Note: the PDK is modified. The flow below ran on IHP SG13G2 with a modified .lib file, in which the cells' delays, pin capacitances and power were randomly rescaled. The results are therefore not those of the original IHP SG13G2. The other PDK files (.lef, .gds, wire RC) are unchanged.

===== src/rtl/ahb_cmd_master.sv =====
// ahb_cmd_master: turns single commands into one AHB-Lite NONSEQ transfer each.
// A command is accepted in IDLE; an aligned command runs ADDR -> DATA -> RSP,
// a misaligned or oversize one goes straight to RSP with an error and no bus
// activity. Every output comes straight from a flop, so each *_d value is
// computed from the next state rather than the current one.
module ahb_cmd_master #(
  parameter int ADDR_WIDTH = 32,
  parameter int DATA_WIDTH = 32
) (
  input  logic                  hclk,
  input  logic                  hresetn,
  input  logic                  cmd_valid,
  output logic                  cmd_ready,
  input  logic                  cmd_write,
  input  logic [ADDR_WIDTH-1:0] cmd_addr,
  input  logic [DATA_WIDTH-1:0] cmd_wdata,
  input  logic [2:0]            cmd_size,
  output logic                  rsp_valid,
  output logic [DATA_WIDTH-1:0] rsp_rdata,
  output logic                  rsp_err,
  output logic [15:0]           xfer_cnt,
  output logic                  hsel,
  output logic [1:0]            htrans,
  output logic                  hwrite,
  output logic [2:0]            hsize,
  output logic [ADDR_WIDTH-1:0] haddr,
  output logic [DATA_WIDTH-1:0] hwdata,
  input  logic                  hready,
  input  logic [DATA_WIDTH-1:0] hrdata,
  input  logic                  hresp
);

  localparam logic [2:0] MAX_SIZE     = (DATA_WIDTH == 64) ? 3'd3 : 3'd2;
  localparam logic [1:0] HTRANS_IDLE  = 2'b00;
  localparam logic [1:0] HTRANS_NSEQ  = 2'b10;

  typedef enum logic [1:0] {
    S_IDLE = 2'd0,
    S_ADDR = 2'd1,
    S_DATA = 2'd2,
    S_RSP  = 2'd3
  } state_t;

  state_t                  state_q, state_d;
  logic                    cmd_ready_q, cmd_ready_d;
  logic                    rsp_valid_q, rsp_valid_d;
  logic [DATA_WIDTH-1:0]   rsp_rdata_q, rsp_rdata_d;
  logic                    rsp_err_q, rsp_err_d;
  logic [15:0]             xfer_cnt_q, xfer_cnt_d;
  logic                    hsel_q, hsel_d;
  logic [1:0]              htrans_q, htrans_d;
  logic                    hwrite_q, hwrite_d;
  logic [2:0]              hsize_q, hsize_d;
  logic [ADDR_WIDTH-1:0]   haddr_q, haddr_d;
  logic [DATA_WIDTH-1:0]   hwdata_q, hwdata_d;
  // Command latch: only meaningful between acceptance and RSP, so left unreset.
  logic                    wr_q, wr_d;
  logic [DATA_WIDTH-1:0]   wdata_q, wdata_d;

  logic                    accept;
  logic                    aligned;
  logic [ADDR_WIDTH-1:0]   align_mask;

  // Alignment/size legality of the command currently offered.
  always_comb begin
    align_mask = ~({ADDR_WIDTH{1'b1}} << cmd_size);
    aligned    = (cmd_size <= MAX_SIZE) && ((cmd_addr & align_mask) == '0);
    accept     = cmd_valid && cmd_ready_q;
  end

  // Next-state and registered-output values.
  always_comb begin
    state_d     = state_q;
    xfer_cnt_d  = xfer_cnt_q;
    hwrite_d    = hwrite_q;
    hsize_d     = hsize_q;
    haddr_d     = haddr_q;
    hwdata_d    = hwdata_q;
    wr_d        = wr_q;
    wdata_d     = wdata_q;
    rsp_err_d   = 1'b0;
    rsp_rdata_d = '0;

    case (state_q)
      S_IDLE: begin
        if (accept) begin
          wr_d    = cmd_write;
          wdata_d = cmd_wdata;
          if (aligned) begin
            state_d  = S_ADDR;
            haddr_d  = cmd_addr;
            hwrite_d = cmd_write;
            hsize_d  = cmd_size;
          end else begin
            state_d   = S_RSP;
            rsp_err_d = 1'b1;
          end
        end
      end
      S_ADDR: begin
        if (hready) begin
          state_d = S_DATA;
          if (wr_q) hwdata_d = wdata_q;
        end
      end
      S_DATA: begin
        // hresp=1 with hready=0 is the first ERROR cycle: just another wait.
        if (hready) begin
          state_d     = S_RSP;
          xfer_cnt_d  = xfer_cnt_q + 16'd1;
          rsp_err_d   = hresp;
          rsp_rdata_d = (!wr_q && !hresp) ? hrdata : '0;
        end
      end
      default: state_d = S_IDLE;
    endcase

    cmd_ready_d = (state_d == S_IDLE);
    hsel_d      = (state_d == S_ADDR);
    htrans_d    = (state_d == S_ADDR) ? HTRANS_NSEQ : HTRANS_IDLE;
    rsp_valid_d = (state_d == S_RSP);
  end

  // State and output registers, cleared asynchronously by hresetn.
  always_ff @(posedge hclk or negedge hresetn) begin
    if (!hresetn) begin
      state_q     <= S_IDLE;
      cmd_ready_q <= 1'b0;
      rsp_valid_q <= 1'b0;
      rsp_rdata_q <= '0;
      rsp_err_q   <= 1'b0;
      xfer_cnt_q  <= '0;
      hsel_q      <= 1'b0;
      htrans_q    <= HTRANS_IDLE;
      hwrite_q    <= 1'b0;
      hsize_q     <= '0;
      haddr_q     <= '0;
      hwdata_q    <= '0;
    end else begin
      state_q     <= state_d;
      cmd_ready_q <= cmd_ready_d;
      rsp_valid_q <= rsp_valid_d;
      rsp_rdata_q <= rsp_rdata_d;
      rsp_err_q   <= rsp_err_d;
      xfer_cnt_q  <= xfer_cnt_d;
      hsel_q      <= hsel_d;
      htrans_q    <= htrans_d;
      hwrite_q    <= hwrite_d;
      hsize_q     <= hsize_d;
      haddr_q     <= haddr_d;
      hwdata_q    <= hwdata_d;
    end
  end

  // Command latch registers.
  always_ff @(posedge hclk) begin
    wr_q    <= wr_d;
    wdata_q <= wdata_d;
  end

  assign cmd_ready = cmd_ready_q;
  assign rsp_valid = rsp_valid_q;
  assign rsp_rdata = rsp_rdata_q;
  assign rsp_err   = rsp_err_q;
  assign xfer_cnt  = xfer_cnt_q;
  assign hsel      = hsel_q;
  assign htrans    = htrans_q;
  assign hwrite    = hwrite_q;
  assign hsize     = hsize_q;
  assign haddr     = haddr_q;
  assign hwdata    = hwdata_q;

endmodule


===== config.mk =====
export PLATFORM = ihp-sg13g2
export DESIGN_NAME = ahb_cmd_master
export DESIGN_NICKNAME = d
export VERILOG_FILES = /design/src/rtl/ahb_cmd_master.sv
export SDC_FILE = /design/constraint.sdc
export NUM_CORES = 1
export LEC_CHECK = 0
export BUFFER_PORTS_ARGS = -buffer_cell sg13g2_buf_2
export CORE_MARGIN = 24
export CORE_UTILIZATION = 54
export CTS_CLUSTER_SIZE = 5
export DETAILED_ROUTE_END_ITERATION = 10
export GPL_TIMING_DRIVEN = 0
export LIB_FILES = /design/modified/sg13g2_stdcell_typ_1p20V_25C.lib
export PLACE_DENSITY = 0.95
export SLEW_MARGIN = 20
export SYNTH_ARGS = -nofsm -noshare
export SYNTH_HDL_FRONTEND = slang
export SYNTH_SLANG_ARGS = --single-unit

===== constraint.sdc =====
create_clock -name hclk -period 1.9 [get_ports hclk]
set_input_delay 0.38 -clock hclk [delete_from_list [all_inputs] [get_ports hclk]]
set_output_delay 0.38 -clock hclk [all_outputs]
set_load 0.005 [all_outputs]

===== ihp-sg13g2_excerpts/config.mk =====
# From ihp-sg13g2/config.mk (excerpt)
# The design's config.mk overrides what is set with ?=.
export DONT_USE_CELLS += \
sg13g2_lgcp_1 \
sg13g2_sighold \
sg13g2_slgcp_1 \
sg13g2_dfrbp_2
export MIN_ROUTING_LAYER    ?= Metal2
export MAX_ROUTING_LAYER    ?= Metal5

===== ihp-sg13g2_excerpts/tech.lef =====
# From ihp-sg13g2/lef/sg13g2_tech.lef (excerpt)
LAYER Metal1
  TYPE ROUTING ;
  DIRECTION HORIZONTAL ;
  PITCH 0.42 ;
  WIDTH 0.16 ;
END Metal1
LAYER Metal2
  TYPE ROUTING ;
  DIRECTION VERTICAL ;
  PITCH 0.48 ;
  WIDTH 0.20 ;
END Metal2
LAYER Metal3
  TYPE ROUTING ;
  DIRECTION HORIZONTAL ;
  PITCH 0.42 ;
  WIDTH 0.20 ;
END Metal3
LAYER Metal4
  TYPE ROUTING ;
  DIRECTION VERTICAL ;
  PITCH 0.48 ;
  WIDTH 0.20 ;
END Metal4
LAYER Metal5
  TYPE ROUTING ;
  DIRECTION HORIZONTAL ;
  PITCH 0.42 ;
  WIDTH 0.20 ;
END Metal5
# From ihp-sg13g2/lef/sg13g2_stdcell.lef (excerpt)
SITE CoreSite
  CLASS CORE ;
  SIZE 0.48 BY 3.78 ;
END CoreSite

===== ihp-sg13g2_excerpts/setRC.tcl =====
# From ihp-sg13g2/setRC.tcl (excerpt)
# Resistance in kohm and capacitance in pF, per um of wire. Final timing uses extracted values instead.
set_layer_rc -layer Metal2 -resistance 2.53519E-03 -capacitance 1.69121E-04
set_layer_rc -layer Metal3 -resistance 1.54329E-03 -capacitance 1.82832E-04
set_layer_rc -layer Metal4 -resistance 6.31424E-04 -capacitance 1.66454E-04
set_layer_rc -layer Metal5 -resistance 6.84051E-04 -capacitance 8.57431E-05
set_wire_rc -signal -resistance 2.07259E-03 -capacitance 1.73072E-04
set_wire_rc -clock -resistance 2.48603E-03 -capacitance 1.44812E-04

===== ihp-sg13g2_excerpts/modified/cells.lib =====
/* modified .lib (not the original values) */
/* Excerpt of the modified library that the flow read. It holds, for a selection of cell families,
   the type with the most instances after synthesis of run 1. Some cells of the worst setup path
   after synthesis of run 1 are included. Delay tables are given for some arcs of that path, cut to
   the rows and columns near its slews and loads. Of an arc's conditions, only those that set its
   delay on the path are kept. The other tables are samples, cut to their first index points. Other
   cells, attributes and tables are omitted. */
/* /design/modified/sg13g2_stdcell_typ_1p20V_25C.lib (modified) */
library (sg13g2_stdcell_typ_1p20V_25C) {
  delay_model : table_lookup;
  capacitive_load_unit (1,pf);
  leakage_power_unit : "1pW";
  time_unit : "1ns";
  voltage_unit : "1V";
  nom_voltage : 1.2;
  power_lut_template (POWER_7x7ds1) {
    variable_1 : input_transition_time;
    variable_2 : total_output_net_capacitance;
  }
  lu_table_template (TIMING_DELAY_7x7ds1) {
    variable_1 : input_net_transition;
    variable_2 : total_output_net_capacitance;
  }
  power_lut_template (passive_POWER_7x1ds1) {
    variable_1 : input_transition_time;
  }
  cell (sg13g2_a21oi_2) {
    area : 14.5152;
    cell_leakage_power : 302.209;
    pin (Y) {
      direction : "output";
      function : "!((A1*A2)+B1)";
      timing () {
        related_pin : "A1";
        timing_sense : negative_unate;
        timing_type : combinational;
        cell_rise (TIMING_DELAY_7x7ds1) {
          index_1 ("0.0186, 0.0966, 0.174");
          index_2 ("0.001, 0.0468");
          values ( \
            "0.0426892, 0.17852", \
            "0.0672979, 0.210893", \
            "0.0802396, 0.238021" \
          );
        }
      }
    }
    pin (A1) {
      direction : "input";
      capacitance : 0.00616182;
      rise_capacitance : 0.0061036;
      fall_capacitance : 0.00622004;
    }
    pin (A2) {
      direction : "input";
      capacitance : 0.0064451;
      rise_capacitance : 0.00654164;
      fall_capacitance : 0.00634855;
    }
    pin (B1) {
      direction : "input";
      capacitance : 0.00597852;
      rise_capacitance : 0.00612855;
      fall_capacitance : 0.00582847;
    }
  }
  cell (sg13g2_and2_1) {
    area : 9.072;
    cell_leakage_power : 169.26;
    pin (X) {
      direction : "output";
      function : "(A*B)";
      timing () {
        related_pin : "A";
        timing_sense : positive_unate;
        timing_type : combinational;
        cell_rise (TIMING_DELAY_7x7ds1) {
          index_1 ("0.0186, 0.0966");
          index_2 ("0.001, 0.0234");
          values ( \
            "0.109391, 0.222885", \
            "0.162504, 0.277604" \
          );
        }
      }
      internal_power () {
        related_pin : "B";
        rise_power (POWER_7x7ds1) {
          index_1 ("0.0186, 0.0966");
          index_2 ("0.001, 0.0234");
          values ( \
            "0.00874091, 0.0091911", \
            "0.00846514, 0.00886815" \
          );
        }
      }
    }
    pin (A) {
      direction : "input";
      capacitance : 0.00183064;
      rise_capacitance : 0.00183195;
      fall_capacitance : 0.00182933;
    }
    pin (B) {
      direction : "input";
      capacitance : 0.00182601;
      rise_capacitance : 0.00186444;
      fall_capacitance : 0.00178757;
    }
  }
  cell (sg13g2_buf_8) {
    area : 23.5872;
    cell_leakage_power : 969.766;
    pin (X) {
      direction : "output";
      function : "A";
      timing () {
        related_pin : "A";
        timing_sense : positive_unate;
        timing_type : combinational;
        cell_rise (TIMING_DELAY_7x7ds1) {
          index_1 ("0.0186, 0.0966, 0.174");
          index_2 ("0.001, 0.1872, 0.312");
          values ( \
            "0.0854817, 0.196928, 0.264044", \
            "0.143328, 0.256573, 0.323462", \
            "0.180962, 0.297212, 0.363956" \
          );
        }
      }
    }
    pin (A) {
      direction : "input";
      capacitance : 0.00822315;
      rise_capacitance : 0.0083605;
      fall_capacitance : 0.00808581;
    }
  }
  cell (sg13g2_dfrbpq_1) {
    area : 48.9888;
    cell_leakage_power : 352.256;
    pin (Q) {
      direction : "output";
      function : "IQ";
      timing () {
        related_pin : "CLK";
        timing_sense : non_unate;
        timing_type : rising_edge;
        cell_rise (TIMING_DELAY_7x7ds1) {
          index_1 ("0.0186, 0.0966");
          index_2 ("0.001, 0.0234");
          values ( \
            "0.159438, 0.225987", \
            "0.197761, 0.264896" \
          );
        }
      }
    }
    pin (CLK) {
      direction : "input";
      capacitance : 0.00249271;
      rise_capacitance : 0.00267242;
      fall_capacitance : 0.00228306;
      internal_power () {
        rise_power (passive_POWER_7x1ds1) {
          index_1 ("0.0186, 0.0966");
          values ( \
            "0.00916884, 0.00884821" \
          );
        }
      }
    }
    pin (D) {
      direction : "input";
      capacitance : 0.00127766;
      rise_capacitance : 0.00126858;
      fall_capacitance : 0.00128675;
    }
    pin (RESET_B) {
      direction : "input";
      capacitance : 0.00457799;
      rise_capacitance : 0.00458693;
      fall_capacitance : 0.00457054;
    }
    ff (IQ,IQN) {
      clear : "RESET_B'";
      clocked_on : "CLK";
      next_state : "D";
    }
  }
  cell (sg13g2_inv_1) {
    area : 5.4432;
    cell_leakage_power : 56.0728;
    pin (Y) {
      direction : "output";
      function : "!(A)";
      timing () {
        related_pin : "A";
        timing_sense : negative_unate;
        timing_type : combinational;
        cell_rise (TIMING_DELAY_7x7ds1) {
          index_1 ("0.0186, 0.0966");
          index_2 ("0.001, 0.0234");
          values ( \
            "0.0308471, 0.127345", \
            "0.0597501, 0.191068" \
          );
        }
      }
    }
    pin (A) {
      direction : "input";
      capacitance : 0.00312552;
      rise_capacitance : 0.00318193;
      fall_capacitance : 0.00306912;
    }
  }
  cell (sg13g2_mux2_1) {
    area : 18.144;
    cell_leakage_power : 236.485;
    pin (X) {
      direction : "output";
      function : "(!S*A0)+(S*A1)";
      timing () {
        related_pin : "S";
        timing_sense : negative_unate;
        timing_type : combinational;
        when : "(A0 * !A1)";
        cell_fall (TIMING_DELAY_7x7ds1) {
          index_1 ("0.0186, 0.0966");
          index_2 ("0.001, 0.0234");
          values ( \
            "0.160784, 0.237433", \
            "0.199511, 0.276077" \
          );
        }
      }
      internal_power () {
        related_pin : "S";
        rise_power (POWER_7x7ds1) {
          index_1 ("0.0186, 0.0966, 0.174");
          index_2 ("0.001, 0.0234");
          values ( \
            "0.00798756, 0.00832249", \
            "0.00790718, 0.00822512", \
            "0.00787972, 0.00813536" \
          );
        }
      }
    }
    pin (A0) {
      direction : "input";
      capacitance : 0.002002;
      rise_capacitance : 0.00203257;
      fall_capacitance : 0.00197142;
    }
    pin (A1) {
      direction : "input";
      capacitance : 0.00207692;
      rise_capacitance : 0.00210737;
      fall_capacitance : 0.00204647;
    }
    pin (S) {
      direction : "input";
      capacitance : 0.00363622;
      rise_capacitance : 0.00366954;
      fall_capacitance : 0.0036029;
    }
  }
  cell (sg13g2_nand3_1) {
    area : 9.072;
    cell_leakage_power : 68.876;
    pin (Y) {
      direction : "output";
      function : "!(A*B*C)";
      timing () {
        related_pin : "A";
        timing_sense : negative_unate;
        timing_type : combinational;
        cell_rise (TIMING_DELAY_7x7ds1) {
          index_1 ("0.0186, 0.0966");
          index_2 ("0.001, 0.0234, 0.039");
          values ( \
            "0.0309985, 0.108159, 0.160477", \
            "0.059646, 0.160165, 0.214166" \
          );
        }
      }
    }
    pin (A) {
      direction : "input";
      capacitance : 0.00241901;
      rise_capacitance : 0.00244922;
      fall_capacitance : 0.00238879;
    }
    pin (B) {
      direction : "input";
      capacitance : 0.00252797;
      rise_capacitance : 0.00261652;
      fall_capacitance : 0.00243942;
    }
    pin (C) {
      direction : "input";
      capacitance : 0.0025025;
      rise_capacitance : 0.00260421;
      fall_capacitance : 0.0024008;
    }
  }
  cell (sg13g2_nor2_1) {
    area : 7.2576;
    cell_leakage_power : 101.996;
    pin (Y) {
      direction : "output";
      function : "!(A+B)";
    }
    pin (A) {
      direction : "input";
      capacitance : 0.00301027;
      rise_capacitance : 0.00298206;
      fall_capacitance : 0.00303849;
    }
    pin (B) {
      direction : "input";
      capacitance : 0.00288987;
      rise_capacitance : 0.00296284;
      fall_capacitance : 0.00281689;
    }
  }
  cell (sg13g2_nor3_1) {
    area : 9.072;
    pin (Y) {
      direction : "output";
      function : "!(A+B+C)";
      timing () {
        related_pin : "A";
        timing_sense : negative_unate;
        timing_type : combinational;
        cell_rise (TIMING_DELAY_7x7ds1) {
          index_1 ("0.0186, 0.0966, 0.174");
          index_2 ("0.001, 0.0234, 0.039");
          values ( \
            "0.0798373, 0.286626, 0.428628", \
            "0.106434, 0.315103, 0.45755", \
            "0.122586, 0.33767, 0.48034" \
          );
        }
      }
    }
    pin (A) {
      direction : "input";
      capacitance : 0.00298087;
      rise_capacitance : 0.00294043;
      fall_capacitance : 0.0030213;
    }
    pin (B) {
      direction : "input";
      capacitance : 0.00299204;
      rise_capacitance : 0.00298252;
      fall_capacitance : 0.00300156;
    }
    pin (C) {
      direction : "input";
      capacitance : 0.00286977;
      rise_capacitance : 0.00294642;
      fall_capacitance : 0.00279313;
    }
  }
  cell (sg13g2_o21ai_1) {
    area : 9.072;
    cell_leakage_power : 162.099;
    pin (Y) {
      direction : "output";
      function : "!((A1+A2)*B1)";
      timing () {
        related_pin : "A2";
        timing_sense : negative_unate;
        timing_type : combinational;
        cell_fall (TIMING_DELAY_7x7ds1) {
          index_1 ("0.0186, 0.0966, 0.174");
          index_2 ("0.001, 0.0234, 0.039");
          values ( \
            "0.0660616, 0.224571, 0.332405", \
            "0.10511, 0.283485, 0.392712", \
            "0.126456, 0.332055, 0.44646" \
          );
        }
      }
    }
    pin (A1) {
      direction : "input";
      capacitance : 0.0032704;
      rise_capacitance : 0.00336025;
      fall_capacitance : 0.00318055;
    }
    pin (A2) {
      direction : "input";
      capacitance : 0.00324038;
      rise_capacitance : 0.00342171;
      fall_capacitance : 0.00305905;
    }
    pin (B1) {
      direction : "input";
      capacitance : 0.00311334;
      rise_capacitance : 0.00320063;
      fall_capacitance : 0.00302605;
    }
  }
  cell (sg13g2_tiehi) {
    area : 7.2576;
    cell_leakage_power : 58.0661;
    pin (L_HI) {
      direction : "output";
      function : "1";
    }
  }
  cell (sg13g2_xnor2_1) {
    area : 14.5152;
    cell_leakage_power : 146.075;
    pin (Y) {
      direction : "output";
      function : "!(A^B)";
      timing () {
        related_pin : "A";
        timing_sense : non_unate;
        timing_type : combinational;
        cell_rise (TIMING_DELAY_7x7ds1) {
          index_1 ("0.0186, 0.0966, 0.174");
          index_2 ("0.001, 0.0234, 0.039");
          values ( \
            "0.0745227, 0.255389, 0.378595", \
            "0.112255, 0.299459, 0.423164", \
            "0.135695, 0.337523, 0.462297" \
          );
        }
      }
    }
    pin (A) {
      direction : "input";
      capacitance : 0.00477852;
      rise_capacitance : 0.00480673;
      fall_capacitance : 0.00475031;
    }
    pin (B) {
      direction : "input";
      capacitance : 0.00432506;
      rise_capacitance : 0.00434317;
      fall_capacitance : 0.00430696;
    }
  }
}

(results with the modified .lib)
Yosys cells after proc, flatten, opt, wreduce, memory -nomap -nowiden

Cells that the tools add are included.

Bits in latches: 0
Logic and storage cells: 48
ROM bits: 0
Memory bits (writable): 0
Register bits after elaboration: 157
Memories: 0
Output and inout bits: 122

Multiplexer cells: 13
$lt $le $gt $ge: 1
$mul: 0
Reductions and logical operators: 12
Equality and inequality tests: 4
Add/subtract/negate cells: 1
Bitwise operators: 2
Divide/modulo/power cells: 0
Shift operators: 1

Operator list:

| kind                                                                             | count |
|---|---|
| 32-bit 2-to-1 mux                                                                | 3 |
| 32-bit bitwise AND                                                               | 1 |
| 32-bit logical NOT                                                               | 1 |
| 32-bit NOT                                                                       | 1 |
| 32-bit by 3-bit << shifter with 32-bit output, first input constant              | 1 |
| 16-bit by 1-bit adder with 16-bit output, second input constant                  | 1 |
| 2-bit 2-to-1 mux                                                                 | 5 |
| 2-bit one-hot mux with 3 select lines                                            | 1 |
| 3-bit AND reduction                                                              | 2 |
| 2-bit by 1-bit == test with 1-bit output, second input constant                  | 2 |
| 2-bit == test, second input constant                                             | 2 |
| 2-bit logical NOT                                                                | 2 |
| 2-bit AND reduction                                                              | 2 |
| 3-bit by 2-bit less-or-equal comparator with 1-bit output, second input constant | 1 |
| 1-bit logical AND                                                                | 3 |
| 1-bit 2-to-1 mux                                                                 | 3 |
| 1-bit logical NOT                                                                | 2 |
| 1-bit one-hot mux with 2 select lines                                            | 1 |

Longest topological paths before layout

Gate-level depths: netlist of run 1.

Depth after elaboration: 10
Mapped depth: 6

Least setup slack after synthesis of run 1

No wires, ideal clock.

Path type: input to register
From: input cmd_addr[0]
To: register haddr_q[10] (netlist: haddr[10])
Path slack: 0.548 ns
Stages on the path: 6
Library setup time: 0.126 ns
Required time: 1.774 ns
Data arrival time: 1.226 ns
Cells stage by stage: nor3_1 > o21ai_1 > nor2_2 > buf_8 > buf_16 > mux2_1

Longest elaborated chain between the ends: 4

Ends and longest elaborated chain:

| what                          | line | source |
|---|---|---|
| from (decl)                   | 15   | `input logic [ADDR_WIDTH-1:0] cmd_addr,` |
| 32-bit bitwise AND            | 67   | `aligned = (cmd_size <= MAX_SIZE) && ((cmd_addr & align_mask) == '0);` |
| 32-bit logical NOT            | 67   |  |
| 1-bit logical AND             | 67   |  |
| 3-bit AND reduction (no line) | --   |  |
| to (signal assigned)          | 150  | `haddr_q <= haddr_d;` |
| to (decl)                     | 54   | `logic [ADDR_WIDTH-1:0] haddr_q, haddr_d;` |

No other way between the ends.
A chain may end at the register's enable or synchronous reset.

Worst setup path after layout of run 1

From: register state_q[1]
To: register rsp_rdata_q[13] (netlist: rsp_rdata[13])

Longest elaborated chain between the ends: 2

Ends and longest elaborated chain:

| what                      | line | source |
|---|---|---|
| from (decl)               | 44   | `state_t state_q, state_d;` |
| from (signal assigned)    | 140  | `state_q <= state_d;` |
| 2-bit == test             | 84   | `case (state_q)` |
| 32-bit 2-to-1 mux         | 84   |  |
| named net rsp_rdata_d[13] | 47   | `logic [DATA_WIDTH-1:0] rsp_rdata_q, rsp_rdata_d;` |
| to (signal assigned)      | 143  | `rsp_rdata_q <= rsp_rdata_d;` |
| to (decl)                 | 47   |  |

The timed path passes the listed nets, and every way through them passes these cells.

The excerpt's cells in the synthesized netlist of run 1

Instances and area:

| library cell                  | count | area of all instances (µm²) |
|---|---|---|
| dfrbpq_1                      | 155   | 7,593.3 |
| mux2_1                        | 94    | 1,705.5 |
| and2_1                        | 32    | 290.3 |
| xnor2_1                       | 11    | 159.7 |
| buf_8                         | 10    | 235.9 |
| nand3_1                       | 7     | 63.5 |
| o21ai_1                       | 3     | 27.2 |
| nor2_1                        | 3     | 21.8 |
| nor3_1                        | 2     | 18.1 |
| inv_1                         | 2     | 10.9 |
| a21oi_2                       | 1     | 14.5 |
| tiehi                         | 1     | 7.3 |
| types not in the excerpt (17) | 48    | 680.4 |
| total                         | 369   | 10,828.3 |

Worst setup path after synthesis of run 1, arc by arc

No wires, ideal clock.

Path type: input to register
Input arrival: 0.3800 ns

Arc by arc:

| library cell | arc     | edge in and out | slew at the input (ns) | load (pF) | cell delay (ns) |
|---|---|---|---|---|---|
| nor3_1       | A to Y  | fall to rise    | 0.0000                 | 0.0034    | 0.0958 |
| o21ai_1      | A2 to Y | rise to fall    | 0.0848                 | 0.0109    | 0.1765 |
| nor2_2       | B to Y  | fall to rise    | 0.1401                 | 0.0084    | 0.0912 |
| buf_8        | A to X  | rise to rise    | 0.0755                 | 0.0719    | 0.1706 |
| buf_16       | A to X  | rise to rise    | 0.0774                 | 0.0367    | 0.1400 |
| mux2_1       | S to X  | rise to fall    | 0.0394                 | 0.0013    | 0.1721 |

Data arrival time: 1.2261 ns
Required time: 1.7742 ns
Path slack: 0.5481 ns

(results with the modified .lib)
==> results of run 1 <==
==> worst max-delay path: cells and delay by family (launching register included) <==
kind / cells / cell delay, ns
buf+inv: 2 / 0.49
flops: 1 / 0.23
simple gates: 4 / 0.91
==> Yosys cell counts (all sizes together), types with 4 or more instances <==
cell	count
buf	17
nand4	5
nand2	8
xnor2	11
xor2	5
and3	4
and2	32
dfrbpq	155
mux2	100
nor2b	4
nand3	7
nor3	4
nor2	4
==> flip-flops by register name, summed over array words and instances, names as in the netlist <==
name       flops
hwrite         1
rsp_rdata     32
cmd_ready      1
hwdata        32
haddr         32
htrans         1
hsize          3
wdata_q       32
rsp_valid      1
state_q        2
rsp_err        1
wr_q           1
xfer_cnt      16
==> cell type report <==
| type | count | area, um2 |
|---|---|---|
| repair buffers | 297 | 2890 |
| inverters | 2 | 10.9 |
| flip-flops and latches | 155 | 7590 |
| plain buffers | 17 | 415 |
| tie cells | 34 | 247 |
| clock buffers | 54 | 1550 |
| fillers | 605 | 3760 |
| multi-input cells | 193 | 2790 |
==> power by group through the flow <==
stage	Sequential [mW]	Combinational, mW	Clock (mW)
6_report	5.39	2.26	5.02
5_1_grt	5.49	2.44	5.21
4_1_cts	5.38	2.21	5.02
3_5_place_dp	5.40	2.18	0
3_3_place_gp	5.35	2.06	0
2_1_floorplan	5.31	0.930	0
==> worst max-delay path by stage <==
stage,from,endpoint,slack (ns),depth (start not counted)
5_1_grt,state_q[1]$_DFF_PN0_,rsp_rdata[13]$_DFF_PN0_,0.02,6
3_3_place_gp,hresetn,hwdata[16]$_DFFE_PN0P_,-0.68,1
2_1_floorplan,cmd_addr[0],haddr[10]$_DFFE_PN0P_,0.55,6
4_1_cts,state_q[1]$_DFF_PN0_,haddr[16]$_DFFE_PN0P_,0.08,8
6_report,state_q[1]$_DFF_PN0_,rsp_rdata[13]$_DFF_PN0_,0.13,6
3_5_place_dp,cmd_addr[0],haddr[8]$_DFFE_PN0P_,-0.66,9
==> stage by stage <==
| step | instance area (um2) | utilization | cells | total power [mW] |
|---|---|---|---|---|
| after floorplan | 11100 | - | 401 | 6.24 |
| after global placement | 13100 | 0.680 | 626 | 7.41 |
| after detailed placement | 13400 | 0.693 | 661 | 7.58 |
| after CTS | 15100 | 0.785 | 728 | 12.6 |
| after global routing | 15500 | 0.805 | 752 | 13.1 |
| final | 15500 | 0.805 | 752 | 12.7 |
==> layer usage <==
layer / vias up / GRT usage / share of wire
Metal5: - / 0 / 0
Metal4: 0 / 0.000617 / 0.022
Metal3: 90 / 0.150 / 0.43
Metal2: 2037 / 0.246 / 0.55
Metal1: 2131 / - / -
==> kinds of logic after synthesis <==
kind of cell	after synthesis	synth area share
flip-flops	155	0.701
multiplexers	100	0.169
AND/OR/NAND/NOR	72	0.0633
buffers and inverters	19	0.0394
XOR/XNOR	16	0.0214
AO/OA/AOI/OAI	5	0.00469
other	2	0.00134
==> timing repair <==
action	4_1_cts	5_1_grt
setup endpoints to repair	24	19
pin swaps	0	1
gates resized for setup	3	2
hold buffers	13	22
setup buffers	0	2
endpoints found under the hold margin	13	22
==> flow_metrics.tcl, run 1 <==
set metrics [dict create \
    fin_setup_tns_ns 0 \
    synth_seq_area_share 0.701 \
    tritoncts "built" \
    reg2regPathDepth 6 \
    worst_slew_pin_slew_ns 0.382 \
    drv_cap 0 \
    port_buffers 225 \
    p_int_mw 10.5 \
    dieArea_um2 36000 \
    arrival_ns 2.22 \
    worst-setup-path-type "reg -> reg" \
    cp_slowest_stage_delay_ns 0.33 \
    grt_pass1_vias 4500 \
    syn_to_final_growth_pct 43.2 \
    vias 4258 \
    worstHoldStart "hrdata[10]" \
    start_util 0.562 \
    syn_area_per_cell_um2 29.3 \
    core_um2 19300 \
    fin_crit_sh 0.932 \
    grt_max_degree 17 \
    cts-buffers-inserted 49 \
    min_delay_worst_endpoint "rsp_rdata[10]$_DFF_PN0_" \
    hold_viol 0 \
    ys_types 29 \
    cp_max_fo 8 \
    p_leak_nw 432 \
    cp-end-kind "flip-flop" \
    required_ns 2.35 \
    clock_path_buffers 3 \
    critPathLaunchType "flip-flop" \
    wirelength_mm 27.0 \
    run_status "finished, violations left" \
    cts-root-buf "buf_8" \
    grt-ovfl-total 0 \
    num_rows 36 \
    slew_viol_final 0 \
    netlist_top_cells_area "dfrbpq_1 (70%), mux2_1 (16%), and2_1 (2.7%), buf_8 (2.2%), xnor2_1 (1.5%)" \
    power_switching_mw 2.19 \
    violations "max-fanout violations" \
    setup_viol 0 \
    dieWidth_um 190 \
    grt_pass1_wl_mm 37.9 \
    synthFlopType "dfrbpq_1" \
    min_path_cells 2 \
    r2r_start "state_q[1]$_DFF_PN0_" \
    drtIter0Drc 184 \
    wl_metal2_mm 14.8 \
    r2r_slack_ns 0.13 \
    synth_warnings 1 \
    finalNetCount 854 \
    h-tree-depth 5 \
    cts_num_sinks 155 \
    peakVddDrop_uv 35800 \
    layout_commonest_cell "buf_2" \
    place_ws_ns -0.662 \
    grt_antenna_before_repair 0 \
    ys_seq_elements 155 \
    fin_ws_ns 0.130 \
    nWellTaps 0 \
    ios 227 \
    wl_metal4_um 580 \
    pwr-share-comb 0.179 \
    dp_hpwl_mm 19.3 \
    finClkSkew_ns 0.00696 \
    drive_gt1_frac 0.414 \
    drc 0 \
    yosysTopAreaCell "dfrbpq_1" \
    cp_cell_sequence "nor2b_2, nand2_2, nor3_2, buf_8, buf_1, and2_1" \
    synth_top_area_share 0.701 \
    holdWs_ns 0.0215 \
    synth_area_um2 10800 \
    wire_per_inst_um 35.9 \
    via_per_inst 5.66 \
    die_y_um 190 \
    n_antenna_cell 0 \
    clkTransAtPathRegs_ns 0.04 \
    p_sw_frac 0.173 \
    netlist_instances 369 \
    drv_fanout 1 \
    min_period_ns 1.77 \
    firstDrtPassIters 4 \
    min_path_type "in -> reg" \
    p_per_area_nw_per_um2 817 \
    slew_headroom 0.848 \
    clock_latency_ns 0.59 \
    track_usage 0.0966 \
    route.metal3.wl_mm 11.6 \
    ant_nets 0 \
    power_frac_seq 0.425 \
    clkPwrFrac 0.396 \
    rr_endpoint "rsp_rdata[13]$_DFF_PN0_" \
    place.gp.congestion 0.606 \
    final_cell_mix "buf_2 (233), dfrbpq_1 (155), mux2_1 (94)" \
    slowest_stage "nor3_2" \
    fmax_mhz 565 \
    rsz0062_at_grt "no" \
]
No activity file was read; power rests on OpenSTA's default activity.
==> run 2, diff against run 1 <==
- ABC_AREA: unset -> 1
(results with the modified .lib)
==> run 2 against run 1 <==
Critical endpoint is now xfer_cnt[13]$_DFFE_PN0P_. Clock skew rose by 0.0078 ns. Wire length increased by 19%. Cell area grew 1.1%. Flip-flop and latch count is the same. Highest routed layer unchanged. Setup slack got worse by 0.098 ns. Utilization rose by 1.2 points. Largest cell class unchanged. First-iteration DRC count grew 110%. Global-route usage is 1.4 points higher. The flow still finishes with violations (max-fanout violations).
==> flow_metrics.tcl, run 2 <==
set metrics [dict create \
    grt_antenna_before_repair 0 \
    dp_hpwl_mm 20.9 \
    grt_pass1_wl_mm 43.4 \
    nFillCells 598 \
    wirelength_mm 32.0 \
    netlist_instances 498 \
    run_status "finished, violations left" \
    cpMostUsedCell "nand3_1" \
    n_antenna_cell 0 \
    clock_path_buffers 3 \
    critPathLaunchType "flip-flop" \
    slowest_stage "nand3_1" \
    place_inst 800 \
    syn_to_final_growth_pct 45.3 \
    drc 0 \
    p_per_area_nw_per_um2 803 \
    syn_area_per_cell_um2 21.7 \
    placed_area_um2 13400 \
    setup_viol 0 \
    worst-setup-path-type "reg -> reg" \
    drv_cap 0 \
    cp-end-kind "flip-flop" \
    drive_gt1_frac 0.341 \
    design_area_um2 15700 \
    vias 5336 \
    synth_commonest_cells "dfrbpq_1 (155), nor2_1 (96), a21oi_1 (71)" \
    slew_headroom 0.837 \
    grt-ovfl-total 0 \
    core_um2 19200 \
    p_leak_nw 409 \
    fmax_mhz 535 \
    firstDrtPassIters 5 \
    finalNetCount 1000 \
    fin_crit_sh 0.983 \
    seqCellArea_um2 7600 \
    h-tree-depth 5 \
    track_usage 0.111 \
    ios 227 \
    clkTransAtPathRegs_ns 0.04 \
    layout_commonest_cell "buf_2" \
    slew_viol_final 0 \
    cp_slowest_stage_delay_ns 0.26 \
    cts-root-buf "buf_8" \
    finClkSkew_ns 0.0147 \
    die_y_um 189 \
    synth_seq_area_share 0.703 \
    synth_area_um2 10800 \
    required_ns 2.36 \
    wire_per_inst_um 35.7 \
    instances_no_fill 898 \
    via_per_inst 5.94 \
    final_cell_mix "buf_2 (243), dfrbpq_1 (153), nor2_1 (96)" \
    dieArea_um2 35900 \
    cp_cell_sequence "inv_4, nand3_1, nor2_2, nand3_1, nor3_2, nand3_1, nor3_2, nand3_1, xnor2_1" \
    holdWs_ns 0.0152 \
    cp_max_fo 5 \
    synthFlopType "dfrbpq_1" \
    netlist_top_cells_area "dfrbpq_1 (70%), nor2_1 (6.5%), a21oi_1 (6.0%), mux2_1 (5.7%), and3_1 (3.8%)" \
    cts-buffers-inserted 49 \
    synth_top_area_share 0.703 \
    synth_warnings 1 \
    ys_types 22 \
    multi_input_area_um2 2720 \
    ant_nets 0 \
    yosysMostFrequentCell "dfrbpq_1" \
    grt_pass1_vias 5163 \
    peakVddDrop_uv 15700 \
    drv_fanout 1 \
    rsz0062_at_grt "yes" \
    hold_viol 0 \
    nWellTaps 0 \
    violations "max-fanout violations" \
    grt_max_degree 17 \
    start_util 0.562 \
    ys_seq_elements 155 \
    place.gp.congestion 0.633 \
    num_rows 36 \
    cts_num_sinks 155 \
    worst_slew_pin_slew_ns 0.408 \
    yosysTopAreaCell "dfrbpq_1" \
    min_period_ns 1.87 \
    min_path_type "in -> reg" \
    clock_latency_ns 0.60 \
    port_buffers 225 \
    drtIter0Drc 383 \
    tritoncts "built" \
    arrival_ns 2.33 \
    dieWidth_um 189 \
]
-- run 2: changes by cell type after synthesis, sizes merged, moves of 3 or more --
cell	previous run	this run
a21oi	2	71
and2	32	0
and3	4	32
buf	17	27
inv	2	50
mux2	100	34
nand2	8	2
nand2b	3	0
nand4	5	2
nor2	4	97
nor3	4	8
xnor2	11	3
-- run 2: cells by family after synthesis --
logic type	count (synthesis)	share of synthesized area
xor gates and xnor gates	6	0.00807
AOI/OAI and AO/OA	73	0.0614
DFF	155	0.703
buffers and inverters	77	0.0439
and+or+nand+nor	151	0.125
muxes	34	0.0572
other	2	0.00134
-- run 2: final cells by class --
cell class              count  share of cell area
plain buffers              27              0.0139
repair buffers            314               0.196
inverters                  50              0.0177
flip-flops and latches    155               0.485
multi-input cells         264               0.173
tie cells                  34              0.0157
clock buffers              54              0.0988
-- run 2: layer usage --
layer,routed length [um],vias to the layer above,track usage
Metal1,-,2507,-
Metal2,17100,2570,0.291
Metal3,13300,259,0.164
Metal4,1650,0,0.00296
Metal5,0,-,0
-- run 2: metrics by stage --
stage	utilization	worst slack, ns	TNS [ns]	power, mW
CTS	0.797	0.00860	0	12.4
floorplan	-	0.219	0	5.94
detailed placement	0.697	-0.535	-24.79	7.30
global route	0.816	-0.0983	-0.541	13.0
global placement	0.680	-0.790	-97.22	7.09
finish	0.816	0.0322	0	12.6
-- run 2: power breakdown --
group          internal (mW)  total, mW  switching (mW)
Combinational           1.29       2.32            1.04
Clock                   3.97       5.07            1.11
Sequential              4.82       5.19           0.372
Total                   10.1       12.6            2.51
-- run 2: what timing repair did --
item | CTS | global route
hold buffers | 19 | 14
endpoints found under the setup margin | 41 | 80
pin swaps | 0 | 10
setup buffers | 0 | 11
gates resized for setup | 15 | 15
endpoints found under the hold margin | 19 | 14
gates cloned | 0 | 0
-- run 2: path summary, 6_finish.rpt --
kind | startpoint | end | slack, ns | depth (start not counted)
max | state_q[0]$_DFF_PN0_ | xfer_cnt[13]$_DFFE_PN0P_ | 0.03 | 9
min | cmd_wdata[31] | wdata_q[31]$_DFFE_PP_ | 0.02 | 3
max reg2reg | state_q[0]$_DFF_PN0_ | xfer_cnt[13]$_DFFE_PN0P_ | 0.03 | 9
min reg2reg | hsize[2]$_DFFE_PN0P_ | hsize[2]$_DFFE_PN0P_ | 0.30 | 1
max in group asynchronous | hresetn | haddr[24]$_DFFE_PN0P_ | 0.42 | 5
min in group asynchronous | hresetn | state_q[0]$_DFF_PN0_ | 0.57 | 3
-- run 2: critical path, delay by kind of cell (launching register included) --
family | cells | cell delay, ns
XOR/XNOR | 1 | 0.18
buffers and inverters | 1 | 0.04
flip-flops | 1 | 0.21
AND/OR/NAND/NOR | 7 | 1.31
==> run 3, diff against run 2 <==
- REMOVE_ABC_BUFFERS: unset -> 1
(results with the modified .lib)
==> run 3 against run 2 <==
The flow still finishes with violations (max-fanout violations). Non-clock buffer count increased by 13. Critical path depth increased by 1. Global-route usage decreased by 0.35 points. Critical path type unchanged. Critical endpoint unchanged. Largest cell class unchanged. Highest routed layer unchanged.
==> flow_metrics.tcl, run 3 (synthesized netlist as in run 2, its figures left out) <==
set metrics [dict create \
    worst_slew_pin_slew_ns 0.399 \
    port_buffers 225 \
    slew_viol_final 0 \
    r2r_slack_ns 0.003 \
    power_frac_seq 0.411 \
    place_ws_ns -0.562 \
    p_int_mw 10.1 \
    grt.busiest_layer "Metal2" \
    p_per_area_nw_per_um2 791 \
    grt_max_degree 17 \
    power_switching_mw 2.52 \
    grt_antenna_before_repair 0 \
    critPathLaunchType "flip-flop" \
    tritoncts "built" \
    syn_to_final_growth_pct 47.8 \
    finalNetCount 1013 \
    p_sw_frac 0.199 \
    hold_viol 0 \
    finalPower_mw 12.6 \
    drv_cap 0 \
    min_path_cells 3 \
    use_metal4 0.00370 \
    cp-end-kind "flip-flop" \
    final_cell_mix "buf_2 (239), dfrbpq_1 (153), nor2_1 (95)" \
    nWellTaps 0 \
    place.gp.congestion 0.609 \
    wire_per_inst_um 35.2 \
    min_period_ns 1.90 \
    min_path_type "in -> reg" \
    violations "max-fanout violations" \
    cts_num_sinks 155 \
    dp_hpwl_mm 20.9 \
    clkPwrFrac 0.399 \
    fin_ws_ns 0.00325 \
    reg2regPathDepth 10 \
    slew_headroom 0.841 \
    run_status "finished, violations left" \
    grt-ovfl-total 0 \
    dieWidth_um 189 \
    n_antenna_cell 0 \
    dieArea_um2 35900 \
    grt_pass1_vias 5172 \
    rsz0062_at_grt "yes" \
    wirelength_mm 32.0 \
    setup_viol 0 \
    drv_fanout 1 \
    peakVddDrop_uv 15700 \
    firstDrtPassIters 4 \
    p_leak_nw 399 \
    wl_metal4_mm 1.93 \
    fin_setup_tns_ns 0 \
    core_um2 19200 \
    drc 0 \
    grt_pass1_wl_mm 42.6 \
    fmax_mhz 527 \
    place_inst 789 \
    ios 227 \
    r2r_start "state_q[0]$_DFF_PN0_" \
    via_per_inst 5.97 \
    worst-setup-path-type "reg -> reg" \
    ant_nets 0 \
    cp_max_fo 4 \
    num_rows 36 \
    finClkSkew_ns 0.0118 \
    required_ns 2.36 \
    wl_metal2_mm 18.8 \
    h-tree-depth 5 \
    clock_latency_ns 0.59 \
    min_delay_worst_endpoint "wdata_q[4]$_DFFE_PP_" \
    arrival_ns 2.35 \
    fin_crit_sh 0.998 \
    instances_no_fill 911 \
    route.metal3.wl_mm 11.3 \
    start_util 0.562 \
    cts-root-buf "buf_8" \
    drtIter0Drc 490 \
    cts-buffers-inserted 49 \
    clkTransAtPathRegs_ns 0.04 \
    track_usage 0.107 \
    die_y_um 189 \
    rr_endpoint "xfer_cnt[13]$_DFFE_PN0P_" \
    clock_path_buffers 3 \
    grtUsagemetal2 0.311 \
    drive_gt1_frac 0.334 \
    nFillCells 605 \
    worstHoldStart "cmd_wdata[4]" \
    pwr-share-comb 0.190 \
    metal3_usage 0.135 \
    layout_commonest_cell "buf_2" \
    vias 5435 \
]
## run 3: changes by cell type in the layout (fill, tap and decap cells not counted)
cell / delta
dlygate4sd3_1: +22
nor2_1: -1
nor2_2: +1
buf_4: +3
buf_1: -6
buf_8: -2
buf_2: -4
## run 3: worst max path at each step
stage | start | to | slack (ns) | cells after the start
global placement | cmd_valid | haddr[18]$_DFFE_PN0P_ | -3.34 | 4
global route | state_q[0]$_DFF_PN0_ | xfer_cnt[13]$_DFFE_PN0P_ | -0.17 | 10
finish | state_q[0]$_DFF_PN0_ | xfer_cnt[13]$_DFFE_PN0P_ | 0.003 | 10
CTS | state_q[0]$_DFF_PN0_ | haddr[15]$_DFFE_PN0P_ | 0.02 | 8
floorplan | cmd_valid | haddr[10]$_DFFE_PN0P_ | -2.04 | 3
detailed placement | hready | rsp_rdata[0]$_DFF_PN0_ | -0.56 | 7
## run 3: cell type report
type / count / area [um2] / share of cell area
Clock buffer: 54 / 1550 / 0.0971
Multi-Input combinational cell: 264 / 2720 / 0.171
Tie cell: 34 / 247 / 0.0155
Sequential cell: 155 / 7600 / 0.476
Timing Repair Buffer: 354 / 3560 / 0.223
Inverter: 50 / 278 / 0.0174
## run 3: power by group through the flow
| stage | Combinational, mW | Sequential [mW] | Clock [mW] |
|---|---|---|---|
| final | 2.40 | 5.19 | 5.04 |
| after global routing | 2.60 | 5.25 | 5.21 |
| after CTS | 2.21 | 5.15 | 5.02 |
| after detailed placement | 2.10 | 5.17 | 0 |
| after global placement | 1.95 | 5.13 | 0 |
| after floorplan | 0.816 | 5.11 | 0 |
## run 3: per-layer routing
layer | vias to the layer above | share of wire
Metal4 | 0 | 0.060
Metal3 | 245 | 0.35
Metal1 | 2540 | -
Metal5 | - | 0
Metal2 | 2650 | 0.59
## run 3: what timing repair did
| action | in CTS | in global routing |
|---|---|---|
| endpoints found under the setup margin | 54 | 51 |
| setup buffers | 3 | 10 |
| hold endpoints to repair | 25 | 30 |
| gates resized for setup | 11 | 14 |
| hold buffers | 25 | 30 |
| pin swaps | 1 | 10 |
## run 3: metrics by stage
| step | hold slack, ns | utilization | area (um2) |
|---|---|---|---|
| after global placement | 0.271 | 0.670 | 12900 |
| after floorplan | 0.271 | - | 10800 |
| after global routing | -0.000308 | 0.831 | 16000 |
| final | 0.0229 | 0.831 | 16000 |
| after CTS | 0.00469 | 0.798 | 15300 |
| after detailed placement | 0.278 | 0.693 | 13300 |
## run 3: worst max-delay path, cell delays in order (launching register included)
cell and delay (ns):
dfrbpq_2 0.22, inv_4 0.05, nand3_1 0.15, buf_2 0.22, nor2_2 0.09, nand3_1 0.16
nor3_2 0.16, nand3_1 0.19, nor3_2 0.16, nand3_1 0.19, xnor2_1 0.18
